## config.mk

```make
export PLATFORM = ihp-sg13g2
export DESIGN_NAME = instruction_fetch_unit_flat
export DESIGN_NICKNAME = d
export VERILOG_FILES = /design/src/rtl/instruction_fetch_unit_if.sv /design/src/rtl/instruction_fetch_unit.sv /design/src/flat_wrapper.sv
export SDC_FILE = /design/constraint.sdc
export NUM_CORES = 1
export LEC_CHECK = 0
export BUFFER_PORTS_ARGS = -buffer_cell sg13g2_buf_2
export CAP_MARGIN = 20
export CORE_MARGIN = 18
export CORE_UTILIZATION = 50
export CTS_CLUSTER_SIZE = 5
export DETAILED_ROUTE_END_ITERATION = 7
export PLACE_DENSITY = 0.73
export RECOVER_POWER = 100
export SYNTH_ARGS = -nofsm -noshare
export SYNTH_HDL_FRONTEND = slang
export SYNTH_SLANG_ARGS = --single-unit
```

## constraint.sdc

```tcl
create_clock -name clk -period 1 [get_ports clk]
set_input_delay 0.2 -clock clk [delete_from_list [all_inputs] [get_ports clk]]
set_output_delay 0.2 -clock clk [all_outputs]
set_load 0.1 [all_outputs]
```

## src/rtl/instruction_fetch_unit_if.sv

```systemverilog
// Fetch-to-decode bus: memory programming port, PC input, IR handshake and PC advance pulse.
interface instruction_fetch_unit_if #(
    parameter int INSTR_WIDTH = 16,
    parameter int ADDR_WIDTH  = 4
);
    logic                   fetch_en;
    logic [ADDR_WIDTH-1:0]  instruction_addr;
    logic                   prog_we;
    logic [ADDR_WIDTH-1:0]  prog_addr;
    logic [INSTR_WIDTH-1:0] prog_data;
    logic                   flush;
    logic                   ir_ready;
    logic [INSTR_WIDTH-1:0] ir_data;
    logic [ADDR_WIDTH-1:0]  ir_pc;
    logic                   ir_valid;
    logic                   pc_enable;
    logic [7:0]             instr_count;

    modport master (
        output fetch_en, instruction_addr, prog_we, prog_addr, prog_data, flush, ir_ready,
        input  ir_data, ir_pc, ir_valid, pc_enable, instr_count
    );

    modport slave (
        input  fetch_en, instruction_addr, prog_we, prog_addr, prog_data, flush, ir_ready,
        output ir_data, ir_pc, ir_valid, pc_enable, instr_count
    );
endinterface

```

## src/rtl/instruction_fetch_unit.sv

```systemverilog
// Fetch stage: reads instruction memory at the PC, holds the word in the IR until decode
// accepts it, then pulses pc_enable for one cycle so the PC advances.
module instruction_fetch_unit #(
    parameter int INSTR_WIDTH = 16,
    parameter int ADDR_WIDTH  = 4,
    parameter int DEPTH       = 16
) (
    input  logic                    clk,
    input  logic                    rst,
    instruction_fetch_unit_if.slave bus
);

    typedef enum logic [1:0] {
        IDLE    = 2'd0,
        FETCH   = 2'd1,
        VALID   = 2'd2,
        ADVANCE = 2'd3
    } state_t;

    state_t                 r_state;
    logic [INSTR_WIDTH-1:0] r_mem [DEPTH];
    logic [INSTR_WIDTH-1:0] r_ir_data;
    logic [ADDR_WIDTH-1:0]  r_ir_pc;
    logic                   r_ir_valid;
    logic                   r_pc_enable;
    logic [7:0]             r_instr_count;

    // Instruction memory write port; contents deliberately survive reset.
    always_ff @(posedge clk) begin
        if (bus.prog_we) begin
            r_mem[bus.prog_addr] <= bus.prog_data;
        end
    end

    // Fetch FSM; the IR read samples r_mem before any same-edge write lands.
    always_ff @(posedge clk or posedge rst) begin
        if (rst) begin
            r_state       <= IDLE;
            r_ir_data     <= {INSTR_WIDTH{1'b0}};
            r_ir_pc       <= {ADDR_WIDTH{1'b0}};
            r_ir_valid    <= 1'b0;
            r_pc_enable   <= 1'b0;
            r_instr_count <= 8'd0;
        end else if (bus.flush) begin
            r_ir_valid  <= 1'b0;
            r_pc_enable <= 1'b0;
            r_state     <= bus.fetch_en ? FETCH : IDLE;
        end else begin
            case (r_state)
                IDLE: begin
                    r_ir_valid  <= 1'b0;
                    r_pc_enable <= 1'b0;
                    if (bus.fetch_en) begin
                        r_state <= FETCH;
                    end else begin
                        r_state <= IDLE;
                    end
                end
                FETCH: begin
                    r_pc_enable <= 1'b0;
                    if (bus.fetch_en) begin
                        r_ir_data  <= r_mem[bus.instruction_addr];
                        r_ir_pc    <= bus.instruction_addr;
                        r_ir_valid <= 1'b1;
                        r_state    <= VALID;
                    end else begin
                        r_ir_valid <= 1'b0;
                        r_state    <= IDLE;
                    end
                end
                VALID: begin
                    // fetch_en is ignored here: a presented instruction is never dropped.
                    if (bus.ir_ready) begin
                        r_ir_valid    <= 1'b0;
                        r_pc_enable   <= 1'b1;
                        r_instr_count <= r_instr_count + 8'd1;
                        r_state       <= ADVANCE;
                    end else begin
                        r_ir_valid  <= 1'b1;
                        r_pc_enable <= 1'b0;
                        r_state     <= VALID;
                    end
                end
                ADVANCE: begin
                    r_ir_valid  <= 1'b0;
                    r_pc_enable <= 1'b0;
                    r_state     <= bus.fetch_en ? FETCH : IDLE;
                end
                default: begin
                    r_ir_valid  <= 1'b0;
                    r_pc_enable <= 1'b0;
                    r_state     <= IDLE;
                end
            endcase
        end
    end

    assign bus.ir_data     = r_ir_data;
    assign bus.ir_pc       = r_ir_pc;
    assign bus.ir_valid    = r_ir_valid;
    assign bus.pc_enable   = r_pc_enable;
    assign bus.instr_count = r_instr_count;

endmodule
```

## src/flat_wrapper.sv

```systemverilog
// flat-port wrapper written by rule: the top's interface ports become plain ports
module instruction_fetch_unit_flat 
#(
    parameter int INSTR_WIDTH = 16,
    parameter int ADDR_WIDTH  = 4,
    parameter int DEPTH       = 16
)
  (clk, rst, bus_fetch_en, bus_instruction_addr, bus_prog_we, bus_prog_addr, bus_prog_data, bus_flush, bus_ir_ready, bus_ir_data, bus_ir_pc, bus_ir_valid, bus_pc_enable, bus_instr_count);
  instruction_fetch_unit_if #(.INSTR_WIDTH(INSTR_WIDTH), .ADDR_WIDTH(ADDR_WIDTH)) bus_i ();
  input  logic clk;
  input  logic rst;
  input wire logic [$bits(bus_i.fetch_en)-1:0] bus_fetch_en;
  input wire logic [$bits(bus_i.instruction_addr)-1:0] bus_instruction_addr;
  input wire logic [$bits(bus_i.prog_we)-1:0] bus_prog_we;
  input wire logic [$bits(bus_i.prog_addr)-1:0] bus_prog_addr;
  input wire logic [$bits(bus_i.prog_data)-1:0] bus_prog_data;
  input wire logic [$bits(bus_i.flush)-1:0] bus_flush;
  input wire logic [$bits(bus_i.ir_ready)-1:0] bus_ir_ready;
  output wire logic [$bits(bus_i.ir_data)-1:0] bus_ir_data;
  output wire logic [$bits(bus_i.ir_pc)-1:0] bus_ir_pc;
  output wire logic [$bits(bus_i.ir_valid)-1:0] bus_ir_valid;
  output wire logic [$bits(bus_i.pc_enable)-1:0] bus_pc_enable;
  output wire logic [$bits(bus_i.instr_count)-1:0] bus_instr_count;
  assign bus_i.fetch_en = bus_fetch_en;
  assign bus_i.instruction_addr = bus_instruction_addr;
  assign bus_i.prog_we = bus_prog_we;
  assign bus_i.prog_addr = bus_prog_addr;
  assign bus_i.prog_data = bus_prog_data;
  assign bus_i.flush = bus_flush;
  assign bus_i.ir_ready = bus_ir_ready;
  assign bus_ir_data = bus_i.ir_data;
  assign bus_ir_pc = bus_i.ir_pc;
  assign bus_ir_valid = bus_i.ir_valid;
  assign bus_pc_enable = bus_i.pc_enable;
  assign bus_instr_count = bus_i.instr_count;
  instruction_fetch_unit #(.INSTR_WIDTH(INSTR_WIDTH), .ADDR_WIDTH(ADDR_WIDTH), .DEPTH(DEPTH)) u_core (.clk(clk), .rst(rst), .bus(bus_i));
endmodule
```

==> results of run 1 <==
## logic make-up after synthesis
logic type | share of synthesized area [%]
xor gates and xnor gates | 0.480
other | 0.0300
and+or+nand+nor | 2.96
DFF | 58.3
muxes | 30.4
AOI/OAI and AO/OA | 2.05
buffers and inverters | 5.77
## power by group
part           switching (mW)  internal (mW)
combinational            2.36           2.75
sequential               1.12           19.1
clock                    4.42           11.7
## critical path, cell delays in order, from the launching register on
cell      delay [ns]
dfrbpq_1        0.17
nand3b_1        0.11
buf_4           0.11
or2_1           0.14
buf_8           0.10
buf_1           0.08
a22oi_1         0.09
nand2_1         0.07
## state kept, by name (all words and copies together), names as in the netlist
name	cells
u_core.r_mem	256
u_core.bus.pc_enable	1
u_core.bus.ir_pc	4
u_core.bus.ir_valid	1
u_core.bus.ir_data	16
u_core.bus.instr_count	8
u_core.r_state	2
## layer usage
layer	wire, µm	vias to the layer above	part of all wire [%]	global-route usage [%]
Metal5	0	-	0	0
Metal1	-	4191	-	-
Metal3	19700	128	43	14.6
Metal4	916	0	2.0	0.0198
Metal2	25200	3802	55	23.7
## layout make-up
class | count | area share, %
Clock inverter | 1 | 0.0230
Tie cell | 256 | 5.90
Timing Repair Buffer | 257 | 9.89
Clock buffer | 84 | 11.7
Sequential cell | 288 | 44.9
Multi-Input combinational cell | 470 | 27.6
Inverter | 5 | 0.0979
## worst paths after layout
path                                                 from                   endpoint  slack (ns)  cells after the start
min in group asynchronous                             rst  u_core.bus.instr_count[4]        0.10                      2
worst max-delay path                    u_core.r_state[1]      u_core.bus.ir_data[5]      -0.001                      7
worst min register to register  u_core.bus.instr_count[7]  u_core.bus.instr_count[7]        0.30                      1
max in group asynchronous                             rst     u_core.bus.ir_data[13]        0.27                      4
worst min-delay path                     bus_prog_data[3]         u_core.r_mem[2][3]        0.04                      2
worst max register to register          u_core.r_state[1]      u_core.bus.ir_data[5]      -0.001                      7
## cells in the final DEF (no fill, tap or decap), drive strengths merged
master       instances
buf                338
dfrbpq             288
mux2               275
tiehi              256
mux4                62
o21ai               25
nor2                24
a22oi               20
nand2               18
nand2b               9
nor3                 9
inv                  6
xnor2                5
nand4                4
nand3                3
nor4                 3
xor2                 3
a21oi                3
dlygate4sd3          3
nand3b               2
a21o                 2
nor2b                2
or2                  1
## timing repair
| item | CTS | global route |
|---|---|---|
| setup buffers | 6 | 2 |
| pin swaps | 6 | 13 |
| endpoints found under the hold margin | 1 | 2 |
| hold buffers | 1 | 2 |
| gates cloned | 0 | 0 |
| gates resized for setup | 53 | 25 |
| setup endpoints to repair | 36 | 44 |
==> impl_metrics.py, run 1 <==
metrics = {
    "logic_synthesis": {
        "yosys-top-cells-area": "dfrbpq_1, mux2_1, mux4_1",
        "synth-seq-cells": 288,
        "seq_area_frac_synth_pct": 58.3,
        "synth_top_flop_cell": "dfrbpq_1",
        "yosysTopAreaCellShare_pct": 58.3,
        "netlist_instances": 857,
        "synth.lib_cells_used.distinct": 31,
        "synth_largest_area_cell": "dfrbpq_1",
        "commonest_cells_in_the_synthesized_netlist": "dfrbpq_1, mux2_1, mux4_1",
        "ys.warnings.count": 1,
        "yosysMostFrequentCell": "dfrbpq_1",
        "synthesis.area_um2": 24200,
        "average_cell_area_after_synthesis_um2": 28.2,
    },
    "floorplan": {
        "chip_height_um": 256,
        "placementRows": 57,
        "chipWidth_um": 256,
        "core_area_um2": 47300,
        "tapCellCount": 0,
        "design.die.area_um2": 65500,
        "pin_count": 60,
        "floorplan.initialDensity_pct": 51.2,
    },
    "place": {
        "io_buffers": 59,
        "dpl-instance-area_um2": 28100,
        "post-place-ws_ns": -0.225,
        "dpl.hpwl_um": 32700,
        "place.gp.congestion": 0.455,
        "place.detailed.instances": 1266,
    },
    "route": {
        "count_of_unresolved_drc_violations_after_routing": 0,
        "route.detailed.wl_per_inst_um": 33.7,
        "vias_per_cell": 5.97,
        "detail_route.wirelength_um": 45900,
        "drtIter0Drc": 322,
        "dr_total_vias": 8121,
        "drt_first_pass_iters": 4,
        "antenna_violating_nets_remaining": 0,
    },
    "worst_setup_path": {
        "worstPathArrival_ns": 1.26,
        "crit_path_max_fanout": 7,
        "start_kind": "register",
        "critical_path.endpoint_type": "register",
        "cp.required_ns": 1.26,
        "criticalPathCategory": "reg -> reg",
    },
    "timing": {
        "max_freq_ghz": 0.999,
        "fin_crit_ns": 1.00,
        "finalCritPeriodShare_pct": 100,
        "report.final.setup_viol": 1,
        "slew_headroom_pct": 85.1,
        "number_of_max_fanout_violations_in_the_final_report": 1,
        "timing.hold.ws_ns": 0.0362,
        "totalNegativeSetupSlack_ns": -0.00110,
        "worst_slack_ns": -0.00110,
        "final_hold_viol_count": 0,
        "worstMarginPinSlew_ns": 0.373,
        "grt_setup_unrepaired": "true",
        "final_slew_viol_count": 0,
        "timing.clock.skew_ns": 0.00619,
    },
    "final_layout": {
        "final_core_util_pct": 66.6,
        "post_route_cells_drive_above_1_share_pct": 17.0,
        "areaGrowthSynthToFinish_pct": 30.2,
        "final.fill_count": 1969,
        "design.final.nets": 1383,
        "final-seq-area_um2": 14100,
        "antenna-diode-count": 0,
        "multiInputGateArea_um2": 8680,
        "final_design_area_excluding_fillers_um2": 31500,
        "number_of_cells_in_the_finished_layout_apart_from_fillers": 1361,
    },
    "pwr": {
        "powerDensity_nw_per_um2": 1320,
        "design_power_total_mw": 41.4,
        "vdd_ir_drop_max_mv": 33.3,
        "p_leak_nw": 1290,
    },
    "clock_tree": {
        "tritoncts": "done",
        "cts.sinks": 288,
        "maximum_buffer_depth_of_the_clock_tree": 3,
        "cts-root-buf": "buf_8",
        "number_of_h_tree_levels": 4,
        "clkTransAtPathRegs_ns": 0.02,
        "cts_made_buffers": 75,
        "clock_latency_ns": 0.39,
    },
    "global_routing": {
        "global_route.usage.total_pct": 9.35,
        "grt.overflow.total": 0,
        "grt_antenna_before_repair": 0,
        "maximum_number_of_pins_on_one_net_before_global_route_repair": 17,
        "grt_first_pass_wirelength_um": 69400,
        "vias_in_the_first_global_route": 8921,
    },
    "outcome": {
        "failed_checks": "max-fanout violations, negative setup slack",
        "status": "complete, but fails checks",
    },
    "flow_run": {
        "max_cap_viol_count": 0,
    },
    "hold_path": {
        "worst_hold_path_type": "in -> reg",
    },
}
Power figures use the tool's default switching activity.
==> run 2, diff against run 1 <==
- CAP_MARGIN: 20 -> 25
- PLACE_DENSITY: 0.73 -> not set
- PLACE_DENSITY_LB_ADDON: not set -> 0.3
==> impl_metrics.py, run 2 (synthesis gave the netlist of run 1 again) <==
metrics = {
    "clock_tree": {
        "cts_made_buffers": 75,
        "number_of_h_tree_levels": 4,
        "cts.sinks": 288,
        "clock_latency_ns": 0.40,
        "clkTransAtPathRegs_ns": 0.02,
        "cts-root-buf": "buf_8",
        "maximum_buffer_depth_of_the_clock_tree": 3,
        "tritoncts": "done",
    },
    "place": {
        "place.detailed.instances": 1255,
        "dpl.hpwl_um": 32500,
        "place.gp.congestion": 0.461,
        "io_buffers": 59,
    },
    "hold_path": {
        "min_to": "u_core.r_mem[11][5]",
        "number_of_stages_on_the_worst_hold_path": 2,
        "hold_path_startpoint": "bus_prog_data[5]",
        "worst_hold_path_type": "in -> reg",
    },
    "global_routing": {
        "vias_in_the_first_global_route": 8697,
        "grt_antenna_before_repair": 0,
        "grt.overflow.total": 0,
        "global_route.usage.total_pct": 9.05,
        "grt_first_pass_wirelength_um": 66700,
        "maximum_number_of_pins_on_one_net_before_global_route_repair": 17,
    },
    "outcome": {
        "status": "complete, but fails checks",
        "failed_checks": "max-fanout violations, negative setup slack",
    },
    "worst_setup_path": {
        "setup_slack_of_the_worst_register_to_register_path_ns": -0.01,
        "critical_path.endpoint_type": "register",
        "worstRegToRegCells": 7,
        "timing.rr.end": "u_core.bus.ir_data[7]",
        "crit-reg2reg-launch": "u_core.r_state[1]",
        "criticalPathCategory": "reg -> reg",
        "start_kind": "register",
        "cp.required_ns": 1.27,
        "worstPathArrival_ns": 1.28,
        "crit_path_max_fanout": 7,
    },
    "route": {
        "drtIter0Drc": 320,
        "drt_first_pass_iters": 5,
        "route.detailed.wl_per_inst_um": 33.1,
        "vias_per_cell": 5.80,
        "detail_route.wirelength_um": 44700,
        "antenna_violating_nets_remaining": 0,
        "count_of_unresolved_drc_violations_after_routing": 0,
        "dr_total_vias": 7837,
    },
    "final_layout": {
        "largest-register": "u_core.r_mem",
        "post_route_cells_drive_above_1_share_pct": 18.1,
        "antenna-diode-count": 0,
        "layout_commonest_cell": "mux2_1",
        "areaGrowthSynthToFinish_pct": 30.1,
        "number_of_cells_in_the_finished_layout_apart_from_fillers": 1352,
        "layout_common_cells": "mux2_1, dfrbpq_1, tiehi",
        "design.final.nets": 1372,
        "flip_flop_count_of_the_largest_register_after_layout": 256,
    },
    "floorplan": {
        "floorplan.initialDensity_pct": 51.2,
        "placementRows": 57,
        "tapCellCount": 0,
        "design.die.area_um2": 65500,
        "chipWidth_um": 256,
        "core_area_um2": 47300,
        "chip_height_um": 256,
        "pin_count": 60,
    },
    "timing": {
        "timing.clock.skew_ns": 0.00920,
        "fin_crit_ns": 1.01,
        "final_hold_viol_count": 0,
        "slew_headroom_pct": 87.6,
        "timing.hold.ws_ns": 0.0381,
        "finalCritPeriodShare_pct": 101,
        "max_freq_ghz": 0.986,
        "worst_slack_ns": -0.0139,
        "report.final.setup_viol": 2,
        "final_slew_viol_count": 0,
        "grt_setup_unrepaired": "true",
        "number_of_max_fanout_violations_in_the_final_report": 1,
        "worstMarginPinSlew_ns": 0.311,
    },
    "pwr": {
        "powerDensity_nw_per_um2": 1320,
        "vdd_ir_drop_max_mv": 24.6,
        "p_leak_nw": 1290,
    },
    "flow_run": {
        "max_cap_viol_count": 0,
    },
}
==> run 2: changes by cell type in the layout (fill, tap and decap cells not counted), sizes merged <==
| cell | change |
|---|---|
| buf | -11 |
| dlygate4sd3 | +2 |
==> run 2: power by group <==
group	total, mW	internal [mW]	switching (mW)
clock	16.1	11.7	4.43
combinational	5.09	2.78	2.31
sequential	20.2	19.1	1.10
==> run 2: layer usage <==
layer   global-route usage, %  wire (µm)  vias up
Metal4                 0.0727        377        2
Metal5                      0          2        -
Metal3                   14.3      19500       43
Metal2                   22.7      24900     3633
Metal1                      -          -     4159
==> run 2: layout make-up <==
type / count / area, µm²
fillers: 1981 / 15800
flip-flops and latches: 288 / 14100
multi-input cells: 470 / 8680
clock buffers: 86 / 3690
repair buffers: 246 / 3080
tie cells: 256 / 1860
inverters: 5 / 30.8
clock inverters: 1 / 7.26
==> run 2: worst max-delay path by stage <==
stage / to / cells after the start / slack [ns] / start
2_1_floorplan: u_core.bus.instr_count[7] / 4 / -0.02 / u_core.bus.instr_count[3]
3_3_place_gp: u_core.bus.ir_data[15] / 7 / -0.17 / bus_instruction_addr[2]
3_5_place_dp: u_core.bus.ir_data[15] / 7 / -0.17 / bus_instruction_addr[2]
4_1_cts: u_core.bus.ir_data[6] / 6 / -0.02 / u_core.r_state[1]
5_1_grt: u_core.bus.ir_data[7] / 7 / -0.08 / u_core.r_state[1]
6_report: u_core.bus.ir_data[7] / 7 / -0.01 / u_core.r_state[1]
==> run 2: worst max-delay path: stages (launching register included) <==
cell and delay [ns]:
dfrbpq_1 0.17, nand3b_1 0.11, buf_4 0.12, buf_8 0.08, nor3_2 0.15, buf_2 0.16
a22oi_1 0.07, nand2_1 0.05
==> run 2: per-stage QoR <==
step	cell area [µm²]	utilization [%]	TNS (ns)	worst slack, ns	total power [mW]
global route	31500	66.6	-0.849	-0.0764	42.6
global placement	28000	59.3	-22.78	-0.165	24.7
CTS	32100	67.9	-0.0303	-0.0200	41.4
finish	31500	66.6	-0.0142	-0.0139	41.5
floorplan	26100	-	-0.0212	-0.0212	23.5
detailed placement	28000	59.3	-26.82	-0.173	24.8
==> run 2: repair_timing <==
item,CTS,global route
resized for setup,54,24
pin swaps,3,3
endpoints found under the setup margin,45,40
hold buffers,1,4
setup buffers,3,2
endpoints found under the hold margin,1,9
==> run 3, diff against run 2 <==
- REMOVE_ABC_BUFFERS: not set -> 1
- SETUP_SLACK_MARGIN: not set -> 0.05
==> impl_metrics.py, run 3 (synthesis gave the netlist of run 1 again) <==
metrics = {
    "final_layout": {
        "layout_common_cells": "mux2_1, dfrbpq_1, tiehi",
        "largest-register": "u_core.r_mem",
        "post_route_cells_drive_above_1_share_pct": 20.4,
        "final_design_area_excluding_fillers_um2": 32100,
        "flip_flop_count_of_the_largest_register_after_layout": 256,
        "layout_commonest_cell": "mux2_1",
        "areaGrowthSynthToFinish_pct": 32.6,
        "design.final.nets": 1385,
        "final.fill_count": 1951,
        "antenna-diode-count": 0,
    },
    "route": {
        "route.detailed.wl_per_inst_um": 33.6,
        "detail_route.wirelength_um": 45700,
        "route.top_layer_used": "Metal4",
        "vias_per_cell": 5.93,
        "dr_total_vias": 8062,
        "wl_metal4_um": 719,
        "metal2_length_um": 24600,
        "antenna_violating_nets_remaining": 0,
        "drtIter0Drc": 345,
        "drt_first_pass_iters": 4,
        "detailroute.wirelength.metal3_um": 20400,
        "count_of_unresolved_drc_violations_after_routing": 0,
    },
    "worst_setup_path": {
        "timing.rr.end": "u_core.bus.ir_data[9]",
        "cpPeakStageDelay_ns": 0.19,
        "crit-reg2reg-launch": "u_core.r_state[1]",
        "setup_slack_of_the_worst_register_to_register_path_ns": -0.03,
        "crit_path_max_fanout": 6,
        "worstRegToRegCells": 7,
        "critical_path.cell_chain": "nand3b_1 -> buf_4 -> or2_2 -> buf_2 -> buf_1 -> a22oi_1 -> o21ai_1",
        "cp.required_ns": 1.26,
        "worstPathArrival_ns": 1.29,
        "start_kind": "register",
        "criticalPathCategory": "reg -> reg",
        "critical_path.endpoint_type": "register",
        "worst_path_max_delay_cell": "or2_2",
    },
    "global_routing": {
        "vias_in_the_first_global_route": 8837,
        "grt.overflow.total": 0,
        "global_route.usage.total_pct": 9.21,
        "maximum_number_of_pins_on_one_net_before_global_route_repair": 17,
        "grt_first_pass_wirelength_um": 68700,
        "grt_antenna_before_repair": 0,
    },
    "timing": {
        "slew_headroom_pct": 87.0,
        "timing.clock.skew_ns": 0.00854,
        "final_slew_viol_count": 0,
        "report.final.setup_viol": 18,
        "grt_setup_unrepaired": "true",
        "max_freq_ghz": 0.968,
        "finalCritPeriodShare_pct": 103,
        "fin_crit_ns": 1.03,
        "worstMarginPinSlew_ns": 0.327,
        "worst_slack_ns": -0.0327,
        "number_of_max_fanout_violations_in_the_final_report": 1,
        "timing.hold.ws_ns": 0.0367,
        "final_hold_viol_count": 0,
    },
    "place": {
        "dpl-instance-area_um2": 27600,
        "dpl.hpwl_um": 32200,
        "post-place-ws_ns": -0.497,
        "io_buffers": 59,
        "place.gp.congestion": 0.458,
    },
    "hold_path": {
        "number_of_stages_on_the_worst_hold_path": 2,
        "worst_hold_path_type": "in -> reg",
        "min_to": "u_core.r_mem[1][3]",
        "hold_path_startpoint": "bus_prog_data[3]",
    },
    "outcome": {
        "status": "complete, but fails checks",
        "failed_checks": "max-fanout violations, negative setup slack",
    },
    "floorplan": {
        "pin_count": 60,
        "design.die.area_um2": 65500,
        "chipWidth_um": 256,
        "floorplan.initialDensity_pct": 51.2,
        "chip_height_um": 256,
        "placementRows": 57,
        "tapCellCount": 0,
        "core_area_um2": 47300,
    },
    "clock_tree": {
        "cts_made_buffers": 75,
        "maximum_buffer_depth_of_the_clock_tree": 3,
        "number_of_h_tree_levels": 4,
        "cts.sinks": 288,
        "clock_latency_ns": 0.39,
        "clkTransAtPathRegs_ns": 0.02,
        "tritoncts": "done",
        "cts-root-buf": "buf_8",
    },
    "pwr": {
        "p_leak_nw": 1270,
        "powerDensity_nw_per_um2": 1300,
        "vdd_ir_drop_max_mv": 13.1,
    },
    "flow_run": {
        "max_cap_viol_count": 0,
    },
}
## run 3: how the worst max path moves through the flow
stage                                       start                endpoint  cells after the start
final                           u_core.r_state[1]   u_core.bus.ir_data[9]                      7
after global routing            u_core.r_state[1]  u_core.bus.ir_data[13]                      7
after CTS                       u_core.r_state[1]   u_core.bus.ir_data[0]                      7
after detailed placement  bus_instruction_addr[1]   u_core.bus.ir_data[8]                      8
after global placement           bus_prog_addr[0]      u_core.r_mem[8][1]                      7
after floorplan                       bus_prog_we      u_core.r_mem[2][0]                      4
## run 3: through the flow
| stage | setup TNS, ns | utilization, % | total power [mW] | instances |
|---|---|---|---|---|
| final | -0.242 | 67.9 | 41.8 | 1360 |
| after global routing | -2.30 | 67.9 | 42.9 | 1360 |
| after CTS | -0.114 | 67.8 | 41.7 | 1347 |
| after detailed placement | -45.17 | 58.4 | 24.8 | 1253 |
| after global placement | -41.15 | 58.4 | 24.7 | 1252 |
| after floorplan | -82.95 | - | 23.3 | 1019 |
## run 3: cell type report
cell class	count	area (µm²)	area share, %
clock buffers	81	3650	11.4
clock inverters	1	7.26	0.0226
inverters	5	30.8	0.0961
multi-input cells	470	8690	27.1
flip-flops and latches	288	14200	44.1
tie cells	256	1860	5.79
repair buffers	259	3680	11.5
## run 3: power breakdown
group / switching [mW] / total, mW / internal (mW)
combinational: 2.43 / 5.54 / 3.11
clock: 4.38 / 16.0 / 11.7
sequential: 1.10 / 20.3 / 19.2
total: 7.92 / 41.8 / 33.9
## run 3: worst max-delay path, delay by kind of cell (launching register included)
| family | cells | cell delay (ns) |
|---|---|---|
| DFF | 1 | 0.17 |
| and+or+nand+nor | 2 | 0.29 |
| AOI/OAI and AO/OA | 2 | 0.16 |
| buffers and inverters | 3 | 0.28 |
## run 3: routing by layer
metal,track usage [%],vias to the layer above
Metal2,22.6,3806
Metal3,15.0,84
Metal4,0,0
Metal5,0,-
Metal1,-,4172
## run 3: timing repair
item,4_1_cts,5_1_grt
setup buffers,10,11
pin swaps,13,15
resized for setup,103,21
endpoints found under the setup margin,50,43
hold endpoints to repair,2,2
hold buffers,2,2
